## src/rtl/usb_line_tx_if.sv

```systemverilog
// Bit-level handshake between the packet encoder and the USB line transmitter.
// The encoder is the master and offers one bit per cycle. The transmitter is the
// slave and pulls bits with bit_ready.
interface usb_line_tx_if;
  logic bit_in;
  logic bit_valid;
  logic bit_last;
  logic bit_ready;

  modport master (
    output bit_in,
    output bit_valid,
    output bit_last,
    input  bit_ready
  );

  modport slave (
    input  bit_in,
    input  bit_valid,
    input  bit_last,
    output bit_ready
  );
endinterface

```

## src/rtl/usb_line_tx.sv

```systemverilog
// USB line transmitter.
// Each packet is framed as SYNC, the bit-stuffed data and an SE0/J end-of-packet.
// Every symbol is NRZI-coded and registered onto dp/dm/oe.
// The lvl register holds the NRZI line level: 1 means J, 0 means K.
module usb_line_tx #(
  parameter int LOW_SPEED = 0,
  parameter int MAX_ONES  = 6,
  parameter int SE0_BITS  = 2,
  parameter int J_BITS    = 1
) (
  input  logic         clk,
  input  logic         rst_b,
  usb_line_tx_if.slave bus,
  output logic         dp,
  output logic         dm,
  output logic         oe,
  output logic         busy,
  output logic         underrun
);

  // The phase counter is shared by SYNC and both EOP phases.
  localparam int PH_MAX = (SE0_BITS > 8) ? ((J_BITS > SE0_BITS) ? J_BITS : SE0_BITS)
                                         : ((J_BITS > 8) ? J_BITS : 8);
  localparam int PH_W   = $clog2(PH_MAX + 1);
  localparam int ONES_W = $clog2(MAX_ONES + 1);

  localparam logic [PH_W-1:0]   SYNC_LAST = PH_W'(7);
  localparam logic [PH_W-1:0]   SE0_LAST  = PH_W'(SE0_BITS - 1);
  localparam logic [PH_W-1:0]   J_LAST    = PH_W'(J_BITS - 1);
  localparam logic [PH_W-1:0]   PH_ONE    = PH_W'(1);
  localparam logic [ONES_W-1:0] ONES_MAX  = ONES_W'(MAX_ONES);
  localparam logic [ONES_W-1:0] ONES_ONE  = ONES_W'(1);
  localparam logic              LS_POL    = (LOW_SPEED != 0);

  typedef enum logic [2:0] {
    S_IDLE,
    S_SYNC,
    S_DATA,
    S_EOP_SE0,
    S_EOP_J
  } state_t;

  state_t             state_q, state_d;
  logic               lvl_q, lvl_d;
  logic               se0_d;
  logic               oe_q, oe_d;
  logic               dp_q, dm_q;
  logic [ONES_W-1:0]  ones_q, ones_d;
  logic [PH_W-1:0]    ph_q, ph_d;
  logic               pend_q, pend_d;
  logic               und_q, und_d;

  logic               stuff_now;
  logic               stuff_next;
  logic [ONES_W-1:0]  ones_inc;

  // NRZI: a 0 toggles the line level and a 1 holds it.
  function automatic logic nrzi(input logic lvl, input logic b);
    return b ? lvl : ~lvl;
  endfunction

  // Map a line level to dp. The low-speed J state has dp=0.
  function automatic logic level_dp(input logic lvl, input logic se0);
    return se0 ? 1'b0 : (lvl ^ LS_POL);
  endfunction

  // Map a line level to dm.
  function automatic logic level_dm(input logic lvl, input logic se0);
    return se0 ? 1'b0 : ~(lvl ^ LS_POL);
  endfunction

  // A stuffed 0 is owed whenever the run of ones has reached MAX_ONES.
  // The run already includes the final SYNC 1.
  assign stuff_now  = (state_q == S_DATA) && (ones_q == ONES_MAX);
  assign ones_inc   = ones_q + ONES_ONE;
  assign stuff_next = bus.bit_in && (ones_inc == ONES_MAX);

  assign bus.bit_ready = (state_q == S_DATA) && !stuff_now;
  assign busy          = (state_q != S_IDLE);
  assign dp            = dp_q;
  assign dm            = dm_q;
  assign oe            = oe_q;
  assign underrun      = und_q;

  // State register.
  always_ff @(posedge clk or negedge rst_b) begin
    if (!rst_b) state_q <= S_IDLE;
    else        state_q <= state_d;
  end

  // Next-state logic. A new packet may only start once the line has shown
  // at least one idle (oe=0) symbol.
  always_comb begin
    state_d = state_q;
    case (state_q)
      S_IDLE: begin
        if (bus.bit_valid && !oe_q) state_d = S_SYNC;
      end
      S_SYNC: begin
        if (ph_q == SYNC_LAST) state_d = S_DATA;
      end
      S_DATA: begin
        if (stuff_now) begin
          if (pend_q) state_d = S_EOP_SE0;
        end else if (!bus.bit_valid) begin
          // The first SE0 is driven on the abort edge itself.
          state_d = (SE0_BITS == 1) ? S_EOP_J : S_EOP_SE0;
        end else if (bus.bit_last && !stuff_next) begin
          state_d = S_EOP_SE0;
        end
      end
      S_EOP_SE0: begin
        if (ph_q == SE0_LAST) state_d = S_EOP_J;
      end
      S_EOP_J: begin
        if (ph_q == J_LAST) state_d = S_IDLE;
      end
      default: state_d = S_IDLE;
    endcase
  end

  // Output/datapath logic. Computes the symbol that is registered at this
  // edge together with the counters.
  always_comb begin
    lvl_d  = lvl_q;
    se0_d  = 1'b0;
    oe_d   = 1'b1;
    ones_d = ones_q;
    ph_d   = ph_q;
    pend_d = pend_q;
    und_d  = 1'b0;
    case (state_q)
      S_IDLE: begin
        lvl_d  = 1'b1;
        oe_d   = 1'b0;
        ones_d = '0;
        ph_d   = '0;
        pend_d = 1'b0;
        if (bus.bit_valid && !oe_q) begin
          // The first SYNC symbol (a 0) goes out on the start edge.
          lvl_d = nrzi(1'b1, 1'b0);
          oe_d  = 1'b1;
          ph_d  = PH_ONE;
        end
      end
      S_SYNC: begin
        lvl_d = nrzi(lvl_q, ph_q == SYNC_LAST);
        if (ph_q == SYNC_LAST) begin
          ones_d = ONES_ONE;
          ph_d   = '0;
        end else begin
          ph_d = ph_q + PH_ONE;
        end
      end
      S_DATA: begin
        ph_d = '0;
        if (stuff_now) begin
          lvl_d  = nrzi(lvl_q, 1'b0);
          ones_d = '0;
          pend_d = 1'b0;
        end else if (!bus.bit_valid) begin
          se0_d  = 1'b1;
          und_d  = 1'b1;
          ones_d = '0;
          ph_d   = (SE0_BITS == 1) ? '0 : PH_ONE;
        end else begin
          lvl_d  = nrzi(lvl_q, bus.bit_in);
          ones_d = bus.bit_in ? ones_inc : '0;
          pend_d = bus.bit_last && stuff_next;
        end
      end
      S_EOP_SE0: begin
        se0_d = 1'b1;
        ph_d  = (ph_q == SE0_LAST) ? '0 : ph_q + PH_ONE;
      end
      S_EOP_J: begin
        lvl_d = 1'b1;
        if (ph_q == J_LAST) begin
          ph_d   = '0;
          ones_d = '0;
          pend_d = 1'b0;
        end else begin
          ph_d = ph_q + PH_ONE;
        end
      end
      default: begin
        lvl_d  = 1'b1;
        oe_d   = 1'b0;
        ones_d = '0;
        ph_d   = '0;
        pend_d = 1'b0;
      end
    endcase
  end

  // Line and counter registers. Reset parks the line at J with the pads released.
  always_ff @(posedge clk or negedge rst_b) begin
    if (!rst_b) begin
      lvl_q  <= 1'b1;
      dp_q   <= level_dp(1'b1, 1'b0);
      dm_q   <= level_dm(1'b1, 1'b0);
      oe_q   <= 1'b0;
      ones_q <= '0;
      ph_q   <= '0;
      pend_q <= 1'b0;
      und_q  <= 1'b0;
    end else begin
      lvl_q  <= lvl_d;
      dp_q   <= level_dp(lvl_d, se0_d);
      dm_q   <= level_dm(lvl_d, se0_d);
      oe_q   <= oe_d;
      ones_q <= ones_d;
      ph_q   <= ph_d;
      pend_q <= pend_d;
      und_q  <= und_d;
    end
  end

endmodule

```

## src/flat_wrapper.sv

```systemverilog
// flat-port wrapper written by rule: the top's interface ports become plain ports
module usb_line_tx_flat 
#(
  parameter int LOW_SPEED = 0,
  parameter int MAX_ONES  = 6,
  parameter int SE0_BITS  = 2,
  parameter int J_BITS    = 1
)
  (clk, rst_b, dp, dm, oe, busy, underrun, bus_bit_in, bus_bit_valid, bus_bit_last, bus_bit_ready);
  usb_line_tx_if bus_i ();
  input  logic clk;
  input  logic rst_b;
  output logic dp;
  output logic dm;
  output logic oe;
  output logic busy;
  output logic underrun;
  input wire logic [$bits(bus_i.bit_in)-1:0] bus_bit_in;
  input wire logic [$bits(bus_i.bit_valid)-1:0] bus_bit_valid;
  input wire logic [$bits(bus_i.bit_last)-1:0] bus_bit_last;
  output wire logic [$bits(bus_i.bit_ready)-1:0] bus_bit_ready;
  assign bus_i.bit_in = bus_bit_in;
  assign bus_i.bit_valid = bus_bit_valid;
  assign bus_i.bit_last = bus_bit_last;
  assign bus_bit_ready = bus_i.bit_ready;
  usb_line_tx #(.LOW_SPEED(LOW_SPEED), .MAX_ONES(MAX_ONES), .SE0_BITS(SE0_BITS), .J_BITS(J_BITS)) u_core (.clk(clk), .rst_b(rst_b), .bus(bus_i), .dp(dp), .dm(dm), .oe(oe), .busy(busy), .underrun(underrun));
endmodule
```

## config.mk

```make
export PLATFORM = ihp-sg13g2
export DESIGN_NAME = usb_line_tx_flat
export DESIGN_NICKNAME = d
export VERILOG_FILES = /design/src/rtl/usb_line_tx_if.sv /design/src/rtl/usb_line_tx.sv /design/src/flat_wrapper.sv
export SDC_FILE = /design/constraint.sdc
export NUM_CORES = 1
export LEC_CHECK = 0
export ABC_AREA = 1
export BUFFER_PORTS_ARGS = -buffer_cell sg13g2_buf_2
export CAP_MARGIN = 30
export CORE_MARGIN = 18
export CORE_UTILIZATION = 30
export CTS_BUF_LIST = sg13g2_buf_2 sg13g2_buf_4 sg13g2_buf_8
export CTS_CLUSTER_DIAMETER = 80
export DETAILED_ROUTE_END_ITERATION = 10
export HOLD_SLACK_MARGIN = 0.08
export SKIP_CTS_REPAIR_TIMING = 1
export SLEW_MARGIN = 20
export SYNTH_ARGS = -nofsm -noshare
export SYNTH_HDL_FRONTEND = slang
export SYNTH_SLANG_ARGS = --single-unit
```

## constraint.sdc

```tcl
create_clock -name clk -period 2.2 [get_ports clk]
set_clock_uncertainty 0.05 [all_clocks]
set_input_delay 0.11 -clock clk [delete_from_list [all_inputs] [get_ports clk]]
set_output_delay 0.11 -clock clk [all_outputs]
set_load 0.02 [all_outputs]
```

==> results of run 1 <==
-- cells in the final DEF (no fill, tap or decap), drive strengths merged, types with 3 or more instances in the layout --
master | synthesis | layout
o21ai | 3 | 3
nand2b | 3 | 3
nand2 | 30 | 30
inv | 17 | 17
nor2 | 21 | 21
nor3 | 5 | 5
dfrbpq | 16 | 16
buf | 0 | 17
nand4 | 6 | 6
a21oi | 6 | 6
nand3 | 7 | 7
-- cell families (layout without fill, tap and decap cells) --
group	Yosys count	in the layout	share of synthesized area [%]
DFF	16	16	46.2
xor gates and xnor gates	2	2	1.71
AOI/OAI and AO/OA	10	10	5.45
and+or+nand+nor	76	76	40.3
buffers and inverters	17	36	6.31
-- registers in the layout (all words and copies together) (netlist names) --
signal	cells
u_core.pend_q	1
u_core.oe	1
u_core.dp	1
u_core.ph_q	4
u_core.ones_q	3
u_core.state_q	3
u_core.underrun	1
u_core.lvl_q	1
u_core.dm	1
-- routing by layer --
layer / up-vias / wire length, µm
Metal5: - / 0
Metal2: 377 / 1580
Metal4: 0 / 78
Metal1: 443 / -
Metal3: 14 / 1220
-- through the flow --
| step | cell area [µm²] | cells |
|---|---|---|
| after floorplan | 1700 | 121 |
| after global placement | 1800 | 133 |
| after detailed placement | 1800 | 133 |
| after CTS | 1870 | 138 |
| after global routing | 1910 | 140 |
| final | 1910 | 140 |
-- final timing paths --
path                                               start                             to  slack [ns]  cells after the start
setup reg to reg           u_core.state_q[1]$_DFFE_PN0P_  u_core.state_q[0]$_DFFE_PN0P_        1.10                      8
min in group asynchronous                          rst_b       u_core.ph_q[2]$_DFF_PN0_        0.41                      2
setup / recovery           u_core.state_q[1]$_DFFE_PN0P_  u_core.state_q[0]$_DFFE_PN0P_        1.10                      8
hold reg to reg                u_core.pend_q$_DFFE_PN0P_      u_core.pend_q$_DFFE_PN0P_        0.26                      2
hold / removal                              bus_bit_last      u_core.pend_q$_DFFE_PN0P_        0.09                      3
max in group asynchronous                          rst_b            u_core.dm$_DFF_PN0_        1.41                      3
-- cell type report --
| type | instances | area [µm²] | area share, % |
|---|---|---|---|
| Sequential cell | 16 | 784 | 41.1 |
| Clock buffer | 5 | 72.6 | 3.81 |
| Multi-Input combinational cell | 88 | 806 | 42.2 |
| Inverter | 17 | 107 | 5.61 |
| Timing Repair Buffer | 14 | 138 | 7.23 |
-- power breakdown --
| part | internal, mW | total [mW] | switching [mW] |
|---|---|---|---|
| Clock | 0.0831 | 0.148 | 0.0643 |
| Combinational | 0.177 | 0.469 | 0.292 |
| Sequential | 0.552 | 0.613 | 0.0612 |
| Total | 0.812 | 1.23 | 0.417 |
-- worst register-to-register path, stage by stage, from the launching register on --
cell and delay, ns:
dfrbpq_1 0.25, inv_4 0.07, nor3_2 0.15, nand2_2 0.11
nor2b_2 0.11, nand2_2 0.09, nand3_1 0.07, nand2_1 0.05
nand2_1 0.04
==> flow_metrics.tcl, run 1 <==
set metrics [dict create \
    status "completed" \
    cp_max_fo 6 \
    slowest_delay_ns 0.25 \
    cts.clk_slew.worst_paths_ns 0.04 \
    cts_root_buf "buf_4" \
    fanout_violations 0 \
    clkSinkCount 16 \
    post-synth-top-count-cell "nand2_1" \
    min_period_ns 1.10 \
    syn_area_um2 1700 \
    synth_top_cell_area_share_pct 46.2 \
    antenna_found_initial 0 \
    drive_gt1_share_pct 25.7 \
    drv_cap 0 \
    metal4_usage_pct 0.117 \
    postRouteAntennaNets 0 \
    power_density_nw_per_um2 645 \
    finalCritPeriodShare_pct 50.2 \
    n_fill_cell 358 \
    path_delay_family "simple AND/OR/NAND/NOR gates" \
    drt-total-wl_um 2880 \
    gr-usage-metal2_pct 9.41 \
    min_path_type "primary input to flip-flop" \
    cp-end-kind "flip-flop" \
    cp.arrival_ns 1.11 \
    busiest_layer "Metal2" \
    finalPower_mw 1.23 \
    start_util_pct 31.5 \
    grt.overflow.total 0 \
    rsz0062_at_grt "no" \
    ys.flop_type "dfrbpq_1" \
    netlist_top_cells_count "nand2_1 (25), dfrbpq_1 (16), inv_1 (13)" \
    track_usage_pct 3.52 \
    vias 834 \
    finalHoldViolations 0 \
    crit_type "flip-flop to flip-flop" \
    io_buffers 10 \
    final_util_pct 35.5 \
    power.leakage_nw 224 \
    slowest_stage "dfrbpq_1" \
    max-vdd-ir-drop_mv 3.79 \
    rows 19 \
    fp.dieH_um 111 \
    htree_num_levels 2 \
    finalHoldWorstSlack_ns 0.0860 \
    viasPerCell 5.96 \
    yosys.area.top_type "dfrbpq_1" \
    clockBufferDepth 2 \
    synth_area_leaders "dfrbpq_1 (46%), nand2_1 (11%), nor2_2 (5.8%)" \
    ios 11 \
    numCtsBuffers 5 \
    setup_tns_ns 0 \
    drv_slew 0 \
    grt_pass1_wl_um 4730 \
    core-area_um2 5380 \
    ys_types 21 \
    critPathLaunchType "flip-flop" \
    antenna_cells 0 \
    cp_cell_sequence "inv_4 -> nor3_2 -> nand2_2 -> nor2b_2 -> nand2_2 -> nand3_1 -> nand2_1 -> nand2_1" \
    use_metal3_pct 5.11 \
    cts_tree "built" \
    pre_cts_slack_ns 1.11 \
    drc 0 \
    ys_seq_elements 16 \
    clk-insertion-delay-late_ns 0.18 \
    final.setup.worst_slack_ns 1.10 \
    layout.nets 147 \
    fmax_ghz 0.906 \
    place_congestion 0.449 \
    relSlewSlack_pct 91.5 \
    cp.buffers_inverters 1 \
    avgSynthCellArea_um2 14.0 \
    cp.required_ns 2.21 \
    firstDrtPassIters 4 \
    final-setup-viol-count 0 \
    dp_hpwl_um 2340 \
    ys_warn_count 1 \
    tap_cells 0 \
    syn-num-nets 126 \
    grt_max_degree 9 \
    die-area_um2 12400 \
    wl_per_cell_um 20.6 \
    fp.dieW_um 111 \
    synth_seq_area_share_pct 46.2 \
    drtIter0Drc 128 \
    grt_pass1_vias 853 \
    synth_cells 121 \
    area.growth.synth_to_final_pct 12.4 \
    tightestPinTransition_ns 0.214 \
]
(Power assumes the default switching activity.)
==> run 2, diff against run 1 <==
==> constraint.sdc (replaced) <==
create_clock -name clk -period 1 [get_ports clk]
set_clock_uncertainty 0.05 [all_clocks]
set_input_delay 0.05 -clock clk [delete_from_list [all_inputs] [get_ports clk]]
set_output_delay 0.05 -clock clk [all_outputs]
set_load 0.02 [all_outputs]
==> run 2 against run 1 <==
Utilization grew 6.3 points. Hold slack gained 0.030 ns. Maximum frequency grew 11%. Largest cell class unchanged.
==> flow_metrics.tcl, run 2 (same netlist as run 1, synthesis figures left out) <==
set metrics [dict create \
    max-vdd-ir-drop_mv 8.21 \
    maxUsedRoutingLayer "Metal5" \
    wl_metal4_um 152 \
    io_buffers 10 \
    place_congestion 0.449 \
    finalHoldWorstSlack_ns 0.116 \
    antenna_cells 0 \
    r2r_end "u_core.state_q[2]$_DFFE_PN0P_" \
    firstDrtPassIters 4 \
    cts_root_buf "buf_4" \
    final_util_pct 41.7 \
    clkSinkCount 16 \
    largest_reg_flops 4 \
    fp.dieH_um 111 \
    final_common_cell "buf_1" \
    die-area_um2 12400 \
    numCtsBuffers 5 \
    r2r_slack_ns 0.005 \
    clk-insertion-delay-late_ns 0.19 \
    power.leakage_nw 207 \
    grt_pass1_wl_um 5150 \
    status "completed" \
    ios 11 \
    crit_type "flip-flop to flip-flop" \
    relSlewSlack_pct 91.5 \
    reg2regPathDepth 9 \
    hold-path-cell-count 5 \
    top_regs "u_core.ph_q (4), u_core.ones_q (3), u_core.state_q (3)" \
    drv_cap 0 \
    cp-end-kind "flip-flop" \
    clockBufferDepth 2 \
    antenna_found_initial 0 \
    dp_hpwl_um 2500 \
    wl_per_cell_um 20.3 \
    grt.overflow.total 0 \
    drive_gt1_share_pct 32.9 \
    setup_tns_ns 0 \
    vias 935 \
    r2r-start "u_core.ones_q[0]$_DFFE_PN0P_" \
    core-area_um2 5380 \
    drtIter0Drc 86 \
    layout.nets 180 \
    grt_pass1_vias 878 \
    area.growth.synth_to_final_pct 32.3 \
    start_util_pct 31.5 \
    rsz0062_at_grt "yes" \
    drv_slew 0 \
    track_usage_pct 3.89 \
    metal3_length_um 1390 \
    wl_metal2_um 1960 \
    cts.clk_slew.worst_paths_ns 0.04 \
    htree_num_levels 2 \
    min_period_ns 0.995 \
    min_path_type "primary input to flip-flop" \
    finalCritPeriodShare_pct 99.5 \
    drc 0 \
    critPathLaunchType "flip-flop" \
    viasPerCell 5.40 \
    cp_max_fo 3 \
    worst_hold_path.endpoint "u_core.ones_q[2]$_DFFE_PN0P_" \
    rows 19 \
    drt-total-wl_um 3510 \
    fmax_ghz 1.01 \
    cts_tree "built" \
    finalHoldViolations 0 \
    largest_register "u_core.ph_q" \
    final-setup-viol-count 0 \
    power_density_nw_per_um2 1360 \
    postRouteAntennaNets 0 \
    cp.required_ns 1.02 \
    grt_max_degree 9 \
    tap_cells 0 \
    min_from "bus_bit_in" \
    cp.arrival_ns 1.02 \
    fp.dieW_um 111 \
    tightestPinTransition_ns 0.214 \
    final_cell_mix "buf_1 (29), nand2_1 (23), nor2_2 (13)" \
    fanout_violations 0 \
]
==> run 2: cell type report <==
type	count	area [µm²]
Sequential cell	16	798
Clock buffer	5	72.6
Timing Repair Buffer	47	415
Inverter	17	112
Fill cell	342	3130
Multi-Input combinational cell	88	846
==> run 2: routing by layer <==
metal   vias to the layer above  global-route usage, %
Metal4                        2                      0
Metal1                      507                      -
Metal5                        -                      0
Metal2                      405                   10.1
Metal3                       21                   5.99
==> run 2: how the worst max path moves through the flow <==
stage,from,endpoint,slack (ns),cells past startpoint
finish,u_core.ones_q[0]$_DFFE_PN0P_,u_core.state_q[2]$_DFFE_PN0P_,0.005,9
global route,u_core.ph_q[1]$_DFF_PN0_,u_core.state_q[0]$_DFFE_PN0P_,-0.09,7
CTS,u_core.state_q[0]$_DFFE_PN0P_,u_core.state_q[0]$_DFFE_PN0P_,-0.02,7
detailed placement,u_core.state_q[0]$_DFFE_PN0P_,u_core.state_q[0]$_DFFE_PN0P_,-0.009,7
global placement,u_core.state_q[0]$_DFFE_PN0P_,u_core.state_q[0]$_DFFE_PN0P_,0.02,7
floorplan,u_core.state_q[1]$_DFFE_PN0P_,u_core.state_q[1]$_DFFE_PN0P_,0.08,8
==> run 2: power by group <==
part | internal [mW] | switching [mW] | total (mW)
combinational | 0.574 | 0.782 | 1.36
clock | 0.183 | 0.149 | 0.332
sequential | 1.24 | 0.120 | 1.36
==> run 2: through the flow <==
step	total power, mW	area (µm²)	worst slack (ns)	cells
2_1_floorplan	2.09	1700	0.0767	121
3_3_place_gp	2.44	1890	0.0220	145
3_5_place_dp	2.47	1890	-0.00879	145
4_1_cts	2.81	1960	-0.0240	150
5_1_grt	3.29	2240	-0.0899	173
6_report	3.04	2240	0.00536	173
==> run 2: critical path, stage by stage (launching register included) <==
cell and delay (ns):
dfrbpq_2 0.19, inv_4 0.03, nand3_1 0.09, buf_2 0.11, buf_1 0.08, nor3_2 0.08, nor2_2 0.07, buf_2 0.08
nand4_1 0.04, nand2b_1 0.06
==> run 3, diff against run 2 <==
--- a/config.mk
+++ b/config.mk
@@ -7,9 +7,9 @@
 export LEC_CHECK = 0
 export ABC_AREA = 1
 export BUFFER_PORTS_ARGS = -buffer_cell sg13g2_buf_2
-export CAP_MARGIN = 30
+export CAP_MARGIN = 20
 export CORE_MARGIN = 18
-export CORE_UTILIZATION = 30
+export CORE_UTILIZATION = 35
 export CTS_BUF_LIST = sg13g2_buf_2 sg13g2_buf_4 sg13g2_buf_8
 export CTS_CLUSTER_DIAMETER = 80
 export DETAILED_ROUTE_END_ITERATION = 10
==> constraint.sdc (replaced) <==
create_clock -name clk -period 0.8 [get_ports clk]
set_clock_uncertainty 0.05 [all_clocks]
set_input_delay 0.04 -clock clk [delete_from_list [all_inputs] [get_ports clk]]
set_output_delay 0.04 -clock clk [all_outputs]
set_load 0.02 [all_outputs]
==> run 3 against run 2 <==
The flow now finishes with violations (negative setup slack). Worst setup slack worse by 0.22 ns. Count of clock-buffer cells in the layout up 3. Sequential power up 24%. Register-to-register slack worse by 0.22 ns. Hold slack better by 0.0018 ns. Final cell count up 12%. Highest routed layer unchanged.
==> flow_metrics.tcl, run 3 (same netlist as run 1, synthesis figures left out) <==
set metrics [dict create \
    metal3_length_um 1400 \
    final_cell_mix "buf_1 (50), nand2_1 (23), buf_2 (19)" \
    firstDrtPassIters 4 \
    drive_gt1_share_pct 29.4 \
    io_buffers 10 \
    wl_metal2_um 2010 \
    fmax_ghz 0.989 \
    fp.dieH_um 106 \
    cp.required_ns 0.81 \
    numCtsBuffers 5 \
    clk-insertion-delay-late_ns 0.19 \
    antenna_found_initial 0 \
    track_usage_pct 4.44 \
    crit_type "flip-flop to flip-flop" \
    final-setup-viol-count 17 \
    largest_reg_flops 4 \
    grt_pass1_vias 969 \
    cp.arrival_ns 1.02 \
    grt.overflow.total 0 \
    final_common_cell "buf_1" \
    antenna_cells 0 \
    grt_max_degree 9 \
    tightestPinTransition_ns 0.227 \
    dp_hpwl_um 2770 \
    instances_no_fill 194 \
    rows 18 \
    finalHoldWorstSlack_ns 0.118 \
    cp-end-kind "flip-flop" \
    power_density_nw_per_um2 1680 \
    cp_max_fo 4 \
    final.setup.worst_slack_ns -0.211 \
    wl_per_cell_um 18.2 \
    clkSinkCount 16 \
    drt-total-wl_um 3530 \
    status "complete, but fails checks" \
    fp.dieW_um 106 \
    start_util_pct 36.1 \
    drtIter0Drc 81 \
    wl_metal4_um 88 \
    drv_slew 0 \
    final_area_um2 2340 \
    min_path_type "primary input to flip-flop" \
    critPathLaunchType "flip-flop" \
    cts_tree "built" \
    fanout_violations 0 \
    area.growth.synth_to_final_pct 37.9 \
    power.leakage_nw 158 \
    postPlaceCellArea_um2 2100 \
    core-area_um2 4700 \
    drv_cap 0 \
    violations "negative setup slack" \
    finalHoldViolations 0 \
    hold-path-cell-count 5 \
    drc 0 \
    rsz0062_at_grt "yes" \
    die-area_um2 11200 \
    finalPower_mw 3.93 \
    grt_pass1_wl_um 5360 \
    cts_root_buf "buf_2" \
    tap_cells 0 \
    htree_num_levels 2 \
    place_congestion 0.436 \
    reg2regPathDepth 8 \
    setup_tns_ns -2.46 \
    top_regs "u_core.ph_q (4), u_core.ones_q (3), u_core.state_q (3)" \
    min_period_ns 1.01 \
    layout.nets 198 \
    clockBufferDepth 2 \
    viasPerCell 5.27 \
    placed_cells 171 \
    relSlewSlack_pct 90.9 \
    postRouteAntennaNets 0 \
    max-vdd-ir-drop_mv 15.2 \
    largest_register "u_core.ph_q" \
    finalCritPeriodShare_pct 126 \
    vias 1023 \
    ios 11 \
    cts.clk_slew.worst_paths_ns 0.06 \
]
run 3: worst paths after layout:
| path | start | end | slack (ns) |
|---|---|---|---|
| hold reg to reg | u_core.pend_q$_DFFE_PN0P_ | u_core.pend_q$_DFFE_PN0P_ | 0.28 |
| hold / removal | bus_bit_in | u_core.pend_q$_DFFE_PN0P_ | 0.12 |
| min in group asynchronous | rst_b | u_core.ph_q[3]$_DFF_PN0_ | 0.13 |
| setup reg to reg | u_core.state_q[1]$_DFFE_PN0P_ | u_core.state_q[1]$_DFFE_PN0P_ | -0.21 |
| max in group asynchronous | rst_b | u_core.lvl_q$_DFF_PN1_ | 0.45 |
| setup / recovery | u_core.state_q[1]$_DFFE_PN0P_ | u_core.state_q[1]$_DFFE_PN0P_ | -0.21 |
run 3: report_power, final:
part,internal [mW],switching (mW)
combinational,0.833,1.04
sequential,1.54,0.139
clock,0.195,0.184
run 3: layout make-up:
class | count | area, µm²
fillers | 292 | 2360
multi-input cells | 88 | 824
flip-flops and latches | 16 | 797
repair buffers | 65 | 533
inverters | 17 | 112
clock buffers | 8 | 72.6
run 3: per-stage QoR:
| stage | worst slack (ns) | util (%) |
|---|---|---|
| global placement | -0.172 | 44.6 |
| finish | -0.211 | 49.7 |
| global route | -0.301 | 49.7 |
| floorplan | -0.0872 | - |
| CTS | -0.221 | 46.1 |
| detailed placement | -0.200 | 44.6 |
run 3: worst max-delay path, cell delays in order (launching register included):
cell and delay (ns):
dfrbpq_2 0.21, inv_4 0.03, nor3_2 0.14, nand2_2 0.10, nor2b_2 0.10, nand2_2 0.09, nand3_1 0.07, nand2_1 0.05
nand2_1 0.04
run 3: routing by layer:
layer,part of all wire (%),up-vias,global-route usage [%]
Metal5,0.74,-,0
Metal4,2.5,2,0
Metal3,40,22,6.79
Metal1,-,547,-
Metal2,57,452,11.6
